<file path="config.mk">
export PLATFORM = ihp-sg13g2
export DESIGN_NAME = imm_gen_pipe
export DESIGN_NICKNAME = d
export VERILOG_FILES = /design/src/rtl/imm_gen_pipe_pkg.sv /design/src/rtl/imm_decode.sv /design/src/rtl/imm_gen_pipe.sv
export SDC_FILE = /design/constraint.sdc
export NUM_CORES = 1
export LEC_CHECK = 0
export BUFFER_PORTS_ARGS = -buffer_cell sg13g2_buf_2
export CORE_MARGIN = 20
export CORE_UTILIZATION = 57
export DETAILED_ROUTE_END_ITERATION = 8
export MAX_ROUTING_LAYER = Metal4
export PLACE_DENSITY = 0.83
export RECOVER_POWER = 25
export SYNTH_ARGS = -nofsm -noshare
export SYNTH_HDL_FRONTEND = slang
export SYNTH_SLANG_ARGS = --single-unit
</file>
<file path="constraint.sdc">
create_clock -name clk -period 1.65 [get_ports clk]
set_clock_uncertainty 0.15 [all_clocks]
set_input_delay 0.165 -clock clk [delete_from_list [all_inputs] [get_ports clk]]
set_output_delay 0.165 -clock clk [all_outputs]
set_load 0.05 [all_outputs]
</file>
<file path="src/rtl/imm_gen_pipe_pkg.sv">
// Shared constants for the ID-stage immediate generator: opcodes, funct3
// shift encodings and the immediate format codes reported on out_fmt.
package imm_gen_pipe_pkg;

  // Major opcodes (inst[6:0]) that carry or imply an immediate format
  localparam logic [6:0] OPC_LOAD      = 7'b0000011;
  localparam logic [6:0] OPC_OP_IMM    = 7'b0010011;
  localparam logic [6:0] OPC_AUIPC     = 7'b0010111;
  localparam logic [6:0] OPC_OP_IMM_32 = 7'b0011011;
  localparam logic [6:0] OPC_STORE     = 7'b0100011;
  localparam logic [6:0] OPC_OP        = 7'b0110011;
  localparam logic [6:0] OPC_LUI       = 7'b0110111;
  localparam logic [6:0] OPC_OP_32     = 7'b0111011;
  localparam logic [6:0] OPC_BRANCH    = 7'b1100011;
  localparam logic [6:0] OPC_JALR      = 7'b1100111;
  localparam logic [6:0] OPC_JAL       = 7'b1101111;
  localparam logic [6:0] OPC_SYSTEM    = 7'b1110011;

  // funct3 values that turn OP-IMM / OP-IMM-32 into shift-by-immediate
  localparam logic [2:0] F3_SLL = 3'b001;
  localparam logic [2:0] F3_SRX = 3'b101;

  typedef enum logic [2:0] {
    FMT_NONE = 3'd0,
    FMT_R    = 3'd1,
    FMT_I    = 3'd2,
    FMT_S    = 3'd3,
    FMT_B    = 3'd4,
    FMT_U    = 3'd5,
    FMT_J    = 3'd6,
    FMT_SH   = 3'd7
  } fmt_e;

  // All eight 3-bit codes are taken, so the CSR zimm shares the code of the
  // other zero-extended small-field class (shift amount); the opcode tells
  // the two apart downstream.
  localparam fmt_e FMT_Z = FMT_SH;

endpackage

</file>
<file path="src/rtl/imm_decode.sv">
// Purely combinational RV32I/RV64I immediate decoder: inst -> imm/fmt/illegal.
module imm_decode
  import imm_gen_pipe_pkg::*;
#(
  parameter int XLEN    = 32,
  parameter int SHAMT_W = (XLEN == 64) ? 6 : 5
) (
  input  logic [31:0]     inst,
  output logic [XLEN-1:0] imm,
  output fmt_e            fmt,
  output logic            illegal
);

  logic [6:0]      opcode;
  logic [2:0]      funct3;
  logic [XLEN-1:0] imm_i, imm_s, imm_b, imm_u, imm_j, imm_sh, imm_shw, imm_z;

  assign opcode = inst[6:0];
  assign funct3 = inst[14:12];

  // Signed size casts replicate inst[31] up to bit XLEN-1
  assign imm_i   = XLEN'($signed(inst[31:20]));
  assign imm_s   = XLEN'($signed({inst[31:25], inst[11:7]}));
  assign imm_b   = XLEN'($signed({inst[31], inst[7], inst[30:25], inst[11:8], 1'b0}));
  assign imm_u   = XLEN'($signed({inst[31:12], 12'b0}));
  assign imm_j   = XLEN'($signed({inst[31], inst[19:12], inst[20], inst[30:21], 1'b0}));
  assign imm_sh  = XLEN'(inst[20 +: SHAMT_W]);
  assign imm_shw = XLEN'(inst[24:20]);
  assign imm_z   = XLEN'(inst[19:15]);

  // Select the immediate and format class from the opcode (and funct3 where it matters)
  always_comb begin
    imm     = '0;
    fmt     = FMT_NONE;
    illegal = 1'b0;
    case (opcode)
      OPC_OP, OPC_OP_32: fmt = FMT_R;
      OPC_LOAD, OPC_JALR: begin
        imm = imm_i;
        fmt = FMT_I;
      end
      OPC_OP_IMM: begin
        if (funct3 == F3_SLL || funct3 == F3_SRX) begin
          imm = imm_sh;
          fmt = FMT_SH;
        end else begin
          imm = imm_i;
          fmt = FMT_I;
        end
      end
      OPC_OP_IMM_32: begin
        if (XLEN == 64) begin
          if (funct3 == F3_SLL || funct3 == F3_SRX) begin
            imm = imm_shw;
            fmt = FMT_SH;
          end else begin
            imm = imm_i;
            fmt = FMT_I;
          end
        end else begin
          illegal = 1'b1;
        end
      end
      OPC_STORE: begin
        imm = imm_s;
        fmt = FMT_S;
      end
      OPC_BRANCH: begin
        imm = imm_b;
        fmt = FMT_B;
      end
      OPC_LUI, OPC_AUIPC: begin
        imm = imm_u;
        fmt = FMT_U;
      end
      OPC_JAL: begin
        imm = imm_j;
        fmt = FMT_J;
      end
      OPC_SYSTEM: begin
        if (funct3[2]) begin
          imm = imm_z;
          fmt = FMT_Z;
        end else begin
          imm = imm_i;
          fmt = FMT_I;
        end
      end
      default: illegal = 1'b1;
    endcase
  end

endmodule

</file>
<file path="src/rtl/imm_gen_pipe.sv">
// Registered immediate generator: imm_decode behind a valid/ready output
// stage with a one-entry skid buffer and synchronous flush.
module imm_gen_pipe
  import imm_gen_pipe_pkg::*;
#(
  parameter int XLEN    = 32,
  parameter int SHAMT_W = (XLEN == 64) ? 6 : 5
) (
  input  logic            clk,
  input  logic            rst,
  input  logic            flush,
  input  logic            in_valid,
  output logic            in_ready,
  input  logic [31:0]     in_inst,
  output logic            out_valid,
  input  logic            out_ready,
  output logic [XLEN-1:0] out_imm,
  output fmt_e            out_fmt,
  output logic            out_illegal
);

  logic [XLEN-1:0] dec_imm;
  fmt_e            dec_fmt;
  logic            dec_illegal;

  logic            main_valid_q, main_valid_d;
  logic [XLEN-1:0] main_imm_q, main_imm_d;
  fmt_e            main_fmt_q, main_fmt_d;
  logic            main_ill_q, main_ill_d;
  logic            skid_valid_q, skid_valid_d;
  logic [XLEN-1:0] skid_imm_q, skid_imm_d;
  fmt_e            skid_fmt_q, skid_fmt_d;
  logic            skid_ill_q, skid_ill_d;

  logic accept;
  logic main_free;

  imm_decode #(.XLEN(XLEN), .SHAMT_W(SHAMT_W)) u_decode (
    .inst    (in_inst),
    .imm     (dec_imm),
    .fmt     (dec_fmt),
    .illegal (dec_illegal)
  );

  // A full skid register is the only thing that stops intake, so a stalled
  // main register can still absorb one more item without losing it.
  assign in_ready  = !rst && !flush && !skid_valid_q;
  assign accept    = in_valid && in_ready;
  assign main_free = !main_valid_q || out_ready;

  assign out_valid   = main_valid_q;
  assign out_imm     = main_imm_q;
  assign out_fmt     = main_fmt_q;
  assign out_illegal = main_ill_q;

  // Next-state for main/skid: flush empties both, otherwise refill main from
  // skid first (FIFO order), then from the decoder; park in skid when stalled.
  always_comb begin
    main_valid_d = main_valid_q;
    main_imm_d   = main_imm_q;
    main_fmt_d   = main_fmt_q;
    main_ill_d   = main_ill_q;
    skid_valid_d = skid_valid_q;
    skid_imm_d   = skid_imm_q;
    skid_fmt_d   = skid_fmt_q;
    skid_ill_d   = skid_ill_q;
    if (flush) begin
      main_valid_d = 1'b0;
      skid_valid_d = 1'b0;
    end else if (main_free) begin
      if (skid_valid_q) begin
        main_valid_d = 1'b1;
        main_imm_d   = skid_imm_q;
        main_fmt_d   = skid_fmt_q;
        main_ill_d   = skid_ill_q;
        skid_valid_d = 1'b0;
      end else if (accept) begin
        main_valid_d = 1'b1;
        main_imm_d   = dec_imm;
        main_fmt_d   = dec_fmt;
        main_ill_d   = dec_illegal;
      end else begin
        main_valid_d = 1'b0;
      end
    end else if (accept) begin
      skid_valid_d = 1'b1;
      skid_imm_d   = dec_imm;
      skid_fmt_d   = dec_fmt;
      skid_ill_d   = dec_illegal;
    end
  end

  // State registers with synchronous reset to the idle, empty state
  always_ff @(posedge clk) begin
    if (rst) begin
      main_valid_q <= 1'b0;
      main_imm_q   <= '0;
      main_fmt_q   <= FMT_NONE;
      main_ill_q   <= 1'b0;
      skid_valid_q <= 1'b0;
      skid_imm_q   <= '0;
      skid_fmt_q   <= FMT_NONE;
      skid_ill_q   <= 1'b0;
    end else begin
      main_valid_q <= main_valid_d;
      main_imm_q   <= main_imm_d;
      main_fmt_q   <= main_fmt_d;
      main_ill_q   <= main_ill_d;
      skid_valid_q <= skid_valid_d;
      skid_imm_q   <= skid_imm_d;
      skid_fmt_q   <= skid_fmt_d;
      skid_ill_q   <= skid_ill_d;
    end
  end

endmodule

</file>
After elaboration in Yosys (flattened, before gate mapping) --
Index checks and enable logic that the tools add are counted.
Word-level totals: flip-flop bits (word level) 74, output and inout port bits 38, word-level logic and storage cells 56, bits of input ports 37
Cells by class: bitwise gates (word level) 2, reduce and logical (&&, ||, !) cells 18, eq/ne operators 13, mux-type cells 15
Operator list (number):
- $pmux 32 s7 | 1
- $mux 32 | 4
- $eq 7x6->1 const B | 4
- $eq 7x7->1 const B | 4
- $pmux 3 s8 | 1
- $eq 7x5->1 const B | 2
- $mux 3 | 4
- $reduce_or 11->1 | 1
- $reduce_or 2->1 | 4
- $eq 7x2->1 const B | 1
- $reduce_and 3->1 | 2
- $mux 1 | 5
- $logic_not 1->1 | 4
- $eq 3x1->1 const B | 1
- $eq 3x3->1 const B | 1
- $logic_and 1x1->1 | 3
- $reduce_or 3->1 | 1
- $logic_or 1x1->1 | 2
- $not 1->1 | 2
- $reduce_bool 2->1 | 1

Logic depth before layout (Yosys ltp) --
Gate-level depths: netlist (run 1).
depth after elaboration 6, gate-level depth with buffers 9, gate-level depth less buffers 6

Cells and area by module --
A second synthesis (run 1) with hierarchy kept.
Second synthesis, totals: cell total of the unflattened synthesis 521, area, all modules 8552.8 µm²
By module, submodules not included:
- imm_gen_pipe | times used 1, area an instance 7190.5 µm², cells an instance 378, seq. area each 3625.2 µm²
- imm_decode | times used 1, area an instance 1362.3 µm², cells an instance 143, seq. area each 0.0 µm²

Worst setup path after synthesis (run 1) --
Ideal clock, no wire load.
path type reg-to-reg, from register main_valid_q (netlist: out_valid), to register main_imm_q[27] (netlist: out_imm[27]), slack 0.189 ns, library setup time 0.138 ns, cell stages (with the launch flop) 8, clock period less this slack 1.461 ns, data arrival time 1.173 ns, required time 1.362 ns, path buffers 2, cell sequence dfrbpq_1 -> nor2b_1 -> nor2_2 -> nand2b_1 -> buf_1 -> dlygate4sd1_1 -> nand2_1 -> a221oi_1
On the way: cells in the longest elaborated chain, start to end 3
RTL lines:
- start, declared | line imm_gen_pipe.sv:26 | logic main_valid_q, main_valid_d;
- start signal, assigned | line imm_gen_pipe.sv:105 | main_valid_q <= main_valid_d;
- $logic_not 1->1 | line imm_gen_pipe.sv:49 | assign main_free = !main_valid_q || out_ready;
- $logic_or 1x1->1 | line imm_gen_pipe.sv:49
- $reduce_and 3->1 (no source line)
- end signal, assigned | line imm_gen_pipe.sv:106 | main_imm_q <= main_imm_d;
- end, declared | line imm_gen_pipe.sv:27 | logic [XLEN-1:0] main_imm_q, main_imm_d;
No other way between the ends. A chain may end at the register's enable or synchronous reset.

Final worst setup path (run 1) --
from input rst, to register main_imm_q[26] (netlist: out_imm[26])
On the way: cells in the longest elaborated chain, start to end 6
RTL lines:
- start, declared | line imm_gen_pipe.sv:10 | input logic rst,
- $logic_not 1->1 | line imm_gen_pipe.sv:47 | assign in_ready = !rst && !flush && !skid_valid_q;
- $logic_and 1x1->1 (2 in series) | line imm_gen_pipe.sv:47
- $logic_and 1x1->1 | line imm_gen_pipe.sv:48 | assign accept = in_valid && in_ready;
- $reduce_bool 2->1 (no source line)
- $reduce_and 3->1 (no source line)
Several ways; a longest one is shown, not always the timed one.

==> impl_metrics.csv, run 1 <==
group,metric,value,unit
clock_tree,htree_levels,4,
yosys,synthMuxAreaShare,0,%
routing,wl,15.76,mm
routing,dr.pass1.iters,4,
worst_setup_path,crit_type,"in2reg",
layout,fin_nets,711,
timing,timing.final.crit_period,1553,ps
floorplanning,taps,0,
worst_setup_path,rrSetupSlack,160,ps
worst_setup_path,cp-end-kind,"flop",
clock_tree,clock-root-buffer,"buf_4",
global_route,antenna_found_initial,0,
clock_tree,cts_buffers,17,
pwr,powerDensity,433.4,nW/µm²
yosys,synth_cells,457,
global_route,overflow,0,
routing,via_count,3964,
floorplanning,die_h,152.6,µm
floorplanning,num_rows,29,
timing,drv_fanout,1,
layout,antennaDiodeCount,0,
timing,setup_viol,0,
place,place_congestion,0.6240,
global_route,grt_pass1_vias,3987,
pwr,vdd_drop_max,4803,µV
worst_setup_path,crit_chain,"dlygate4sd3_1 -> buf_2 -> inv_1 -> a21oi_1 -> nor2b_1 -> buf_1 -> buf_1 -> o21ai_1 -> a221oi_1",
yosys,ys_ff_latch,74,
timing,worst_slew_pin_slew,324.6,ps
global_route,grt_pass1_wl,25.29,mm
yosys,synthSimpleGateAreaFrac,20.64,%
worst_setup_path,worstRegToRegCells,8,
layout,area_growth,28.53,%
timing,relSlewSlack,87.05,%
floorplanning,die_x,152.6,µm
floorplanning,die_area,23280,µm²
layout,multi_input_area,3141,µm²
yosys,synth_compound_area_share,22.57,%
clock_tree,clk_latency,330,ps
yosys,synth_comb_area_leader,"compound AO/OA/AOI/OAI gates",
worst_setup_path,cpPeakStageDelay,360,ps
worst_setup_path,slowest_stage,"dlygate4sd3_1",
yosys,synth.distinct_cells,32,
place,postPlaceCellArea,8515,µm²
layout,seq_area,3625,µm²
routing,drcViolationCount,0,
yosys,seq_area_frac_synth,50.18,%
worst_setup_path,r2r_end,"out_imm[30]",
routing,ant_nets,0,
clock_tree,cts_tree,"built",
timing,timing.final.crit_share,94.09,%
worst_setup_path,cp_max_fo,7,
layout,fin_area,9286,µm²
floorplanning,core_area,12310,µm²
min_path,worstHoldStart,"in_inst[11]",
outcome,status,"finished, violations left",
min_path,holdPathStages,4,
timing,fmax,0.6441,GHz
floorplanning,start_util,58.68,%
routing,viasPerCell,5.847,
worst_setup_path,critPathLaunchType,"primary input",
layout,layout_commonest_cell,"buf_1",
clock_tree,clock_path_buffers,2,
worst_setup_path,worst_path_most_repeated_cell,"buf_1",
yosys,ys_warn_count,1,
worst_setup_path,required,1690,ps
yosys,synthXorXnorAreaFrac,0.2009,%
layout,fillers,560,
layout,final_core_util,75.42,%
outcome,violations,"max-fanout violations",
global_route,grt_usage,13.14,%
global_route,grt_max_degree,17,
routing,wl_per_cell,23.25,µm
place,placed_cells,631,
worst_setup_path,crit_family,"buffers and inverters",
yosys,postSynthAreaPerCell,15.81,µm²
run,max_cap_viol_count,0,
timing,hold_viol,0,
timing,slew_viol_final,0,
layout,drive_gt1_share,11.65,%
min_path,worstHoldPathType,"in2reg",
clock_tree,clock_sinks,74,
floorplanning,ios,75,
clock_tree,clkSlewWorstSetupHoldPaths,30,ps
min_path,hold_path_end,"skid_imm_q[4]",
timing,rsz0062_at_grt,"no",
layout,fin_cells,678,
worst_setup_path,path_buf_inv,5,
worst_setup_path,crit_arrival,1590,ps
yosys,netlist_area,7225,µm²
place,port_buffers,74,
layout,final_cell_mix,"buf_1, dfrbpq_1, tiehi",
worst_setup_path,timing.rr.start,"out_valid",
place,dp_hpwl,12.25,mm
routing,drt-initial-drc-count,281,
pwr,p_leak,241.3,nW
timing,tns,0,ps
## routing by layer
layer / vias to the layer above / share of wire [%] / track usage [%] / routed length (µm)
Metal1: 2035 / - / - / -
Metal4: 0 / 4.7 / 0.2153 / 742
Metal2: 1779 / 54 / 25.60 / 8567
Metal3: 150 / 41 / 13.49 / 6451
Metal5: - / 0 / - / 0
## flip-flops by register name (all words and copies together) (netlist names)
register,flops
out_valid,1
out_illegal,1
skid_fmt_q,3
skid_valid_q,1
out_imm,32
skid_ill_q,1
out_fmt,3
skid_imm_q,32
## synth_stat cells
cell type	n	share of area, %
dfrbpq_1	74	50
o21ai_1	63	7.9
nand2_1	51	5.1
a21oi_1	49	6.2
nor2_1	33	3.3
a221oi_1	27	5.4
nor2b_1	27	3.4
buf_1	22	2.2
and2_1	16	2.0
inv_1	12	0.90
a22oi_1	11	1.7
nor3_1	10	1.3
nand3_1	9	1.1
a21o_1	7	1.2
nand2b_1	7	0.88
buf_8	6	2.0
buf_2	5	0.63
nor2_2	4	0.60
nand3b_1	3	0.53
nand4_1	3	0.45
nor4_1	3	0.45
and3_1	2	0.35
buf_4	2	0.40
nand2_2	2	0.30
or2_1	2	0.25
a21oi_2	1	0.20
and4_1	1	0.20
dlygate4sd1_1	1	0.20
nor3_2	1	0.23
or3_1	1	0.18
tiehi	1	0.10
xor2_1	1	0.20
## metrics by stage
| stage | hold WS (ps) | total power, mW | worst slack (ps) |
|---|---|---|---|
| CTS | 6.849 | 4.036 | 84.68 |
| global placement | 137.9 | 2.789 | 109.7 |
| global route | 9.087 | 4.149 | 32.20 |
| floorplan | 76.44 | 2.701 | 188.5 |
| finish | 26.22 | 4.025 | 97.47 |
| detailed placement | 144.3 | 2.798 | 86.58 |
## worst max path at each step
stage,slack (ps),depth (start not counted),end,start
after floorplan,190,7,out_imm[27],out_valid
after global placement,110,8,skid_imm_q[14],in_inst[5]
after detailed placement,90,7,out_imm[17],in_inst[5]
after CTS,80,8,out_imm[19],out_valid
after global routing,30,9,out_imm[19],rst
final,100,9,out_imm[26],rst
## cell families (layout without fill, tap and decap cells)
logic type,count (synthesis),in the layout
AO/OA/AOI/OAI,158,158
buffers and inverters,48,196
AND/OR/NAND/NOR,175,175
flip-flops,74,74
XOR/XNOR,1,1
other,1,74
## where the power goes
part / internal, mW / switching [mW]
logic: 0.118 / 0.208
registers: 2.47 / 0.0109
clock network: 0.741 / 0.475
total: 3.33 / 0.694
## layout make-up
type | count | area share, %
repair buffers | 161 | 16.08
clock buffers | 17 | 4.220
multi-input cells | 334 | 33.82
clock inverters | 6 | 0.3517
flip-flops and latches | 74 | 39.04
inverters | 12 | 0.7034
tie cells | 74 | 5.784
## tightest hold or removal path: cells and delay by family
family / cells / cell delay, ps
buffers and inverters: 1 / 50
AOI/OAI and AO/OA: 2 / 140
and+or+nand+nor: 1 / 80
## timing repair
action                                  in CTS  in global routing
hold buffers                                24                  0
endpoints found under the setup margin       0                  7
setup buffers                                0                  0
gates resized for setup                      0                  2
endpoints found under the hold margin       52                  0
Note: power is estimated with default switching activity, not from simulation.
==> inputs of run 2 (changes only) <==
--- a/config.mk
+++ b/config.mk
@@ -7,10 +7,10 @@
 export LEC_CHECK = 0
 export BUFFER_PORTS_ARGS = -buffer_cell sg13g2_buf_2
 export CORE_MARGIN = 20
-export CORE_UTILIZATION = 57
+export CORE_UTILIZATION = 45
 export DETAILED_ROUTE_END_ITERATION = 8
 export MAX_ROUTING_LAYER = Metal4
-export PLACE_DENSITY = 0.83
+export PLACE_DENSITY = 0.67
 export RECOVER_POWER = 25
 export SYNTH_ARGS = -nofsm -noshare
 export SYNTH_HDL_FRONTEND = slang
==> run 2 against run 1 <==
Effect of this change: the flow still finishes with violations (max-fanout violations); routed wire length grew 3.5%; count of clock-buffer cells in the layout is the same; first-iteration DRC count shrank 22%; register-to-register slack lost 20 ps; hold slack lost 20 ps; utilization shrank 14 points; total power grew 0.48%; maximum frequency grew 0.54%; die area grew 19%; sequential share of layout area shrank 0.26 points; critical endpoint is now skid_imm_q[12]; global-route usage shrank 1.9 points.
==> impl_metrics.csv, run 2 (synthesized netlist as in run 1, its figures left out) <==
group,metric,value,unit
worst_setup_path,crit_type,"in2reg",
place,dp_hpwl,12.82,mm
routing,wl_per_cell,23.96,µm
layout,area_growth,29.38,%
global_route,overflow,0,
worst_setup_path,crit_chain,"dlygate4sd3_1 -> buf_2 -> inv_1 -> buf_1 -> buf_1 -> buf_1 -> buf_1 -> o21ai_1 -> a21oi_1",
worst_setup_path,cp_max_fo,8,
place,place_congestion,0.6401,
clock_tree,cts_buffers,17,
clock_tree,clock_path_buffers,2,
global_route,grt_use_metal2,20.09,%
routing,wl_metal2,8.746,mm
layout,final_core_util,61.22,%
routing,ant_nets,0,
routing,wl_metal3,7.029,mm
floorplanning,taps,0,
global_route,grt_usage,11.24,%
routing,dr.pass1.iters,4,
global_route,grt_use_metal3,12.57,%
routing,via_count,3918,
routing,drcViolationCount,0,
floorplanning,die_area,27790,µm²
worst_setup_path,worst_path_most_repeated_cell,"buf_1",
timing,hold_viol,0,
worst_setup_path,timing.rr.start,"out_valid",
routing,viasPerCell,5.753,
worst_setup_path,worstRegToRegCells,9,
layout,final_cell_mix,"buf_1, dfrbpq_1, tiehi",
layout,fin_nets,714,
worst_setup_path,cpPeakStageDelay,360,ps
worst_setup_path,required,1710,ps
worst_setup_path,endpoint,"skid_imm_q[12]",
global_route,antenna_found_initial,0,
routing,drt-initial-drc-count,219,
floorplanning,die_x,166.7,µm
floorplanning,num_rows,32,
floorplanning,ios,75,
floorplanning,start_util,47.31,%
timing,fmax,0.6476,GHz
worst_setup_path,critPathLaunch,"rst",
worst_setup_path,r2r_end,"out_imm[3]",
layout,drive_gt1_share,12.19,%
worst_setup_path,cp-end-kind,"flop",
timing,slew_viol_final,0,
min_path,worstHoldPathType,"in2reg",
run,max_cap_viol_count,0,
clock_tree,htree_levels,4,
floorplanning,die_h,166.7,µm
timing,rsz0062_at_grt,"no",
pwr,p_leak,416.9,nW
timing,timing.final.crit_period,1544,ps
outcome,status,"finished, violations left",
timing,tns,0,ps
global_route,use_metal4,0.6450,%
outcome,violations,"max-fanout violations",
timing,worst_slew_pin_slew,339.7,ps
clock_tree,clk_latency,330,ps
pwr,power.total,4.044,mW
global_route,grt_pass1_vias,4152,
clock_tree,cts_tree,"built",
timing,relSlewSlack,86.45,%
routing,wl,16.32,mm
clock_tree,clock_sinks,74,
worst_setup_path,slowest_stage,"dlygate4sd3_1",
global_route,grt_max_degree,17,
global_route,grt.busiest_layer,"Metal2",
global_route,grt_pass1_wl,26.30,mm
floorplanning,core_area,15270,µm²
clock_tree,clock-root-buffer,"buf_4",
layout,layout_commonest_cell,"buf_1",
worst_setup_path,critPathLaunchType,"primary input",
worst_setup_path,crit_arrival,1600,ps
layout,antennaDiodeCount,0,
timing,setup_viol,0,
timing,timing.final.crit_share,93.59,%
clock_tree,clkSlewWorstSetupHoldPaths,30,ps
routing,wl_metal4,541,µm
timing,drv_fanout,1,
pwr,powerDensity,432.6,nW/µm²
place,port_buffers,74,
pwr,vdd_drop_max,13190,µV
worst_setup_path,rrSetupSlack,140,ps
run 2: cell count changes in the layout (fill, tap and decap cells not counted), sizes merged:
cell	change
buf	+2
dlygate4sd3	+1
run 2: cell type report:
class | instances | area (µm²)
Timing Repair Buffer | 164 | 1555
Sequential cell | 74 | 3625
Inverter | 12 | 65.32
Multi-Input combinational cell | 334 | 3141
Clock inverter | 6 | 32.66
Clock buffer | 17 | 391.9
Tie cell | 74 | 537.1
Fill cell | 829 | 5922
run 2: how the worst min path moves through the flow:
| stage | start | to | slack (ps) | depth (start not counted) |
|---|---|---|---|---|
| after global placement | skid_imm_q[10] | skid_imm_q[10] | 140 | 2 |
| after detailed placement | out_fmt[2] | out_fmt[2] | 140 | 2 |
| after CTS | in_inst[8] | skid_imm_q[1] | 8 | 4 |
| final | in_inst[8] | skid_imm_q[1] | 6 | 4 |
| after global routing | in_inst[11] | skid_imm_q[4] | 30 | 4 |
| after floorplan | flush | skid_valid_q | 80 | 1 |
run 2: metrics by stage:
stage          cells  cell area [µm²]  hold slack [ps]  setup slack (ps)
2_1_floorplan    530             7755            76.44             188.5
3_3_place_gp     630             8533            138.3             122.1
3_5_place_dp     630             8533            144.0             21.88
4_1_cts          678             9366            8.395             98.32
5_1_grt          681             9348            33.49             8.424
6_report         681             9348            5.814             105.8
run 2: per-layer routing:
layer	vias up	share of wire, %
Metal1	2044	-
Metal2	1785	54
Metal3	89	43
Metal4	0	3.3
Metal5	-	0
run 2: critical path, delay by kind of cell:
family	cells	cell delay (ps)
buffers and inverters	7	1240
AOI/OAI and AO/OA	2	180
run 2: timing repair:
item / 4_1_cts / 5_1_grt
hold buffers: 25 / 0
setup endpoints to repair: 0 / 15
setup buffers: 0 / 3
gates resized for setup: 0 / 2
endpoints found under the hold margin: 48 / 0
run 2: report_power, final:
part	internal, mW	total (mW)	switching, mW
sequential	2.47	2.48	0.0104
clock	0.740	1.23	0.491
combinational	0.122	0.330	0.208
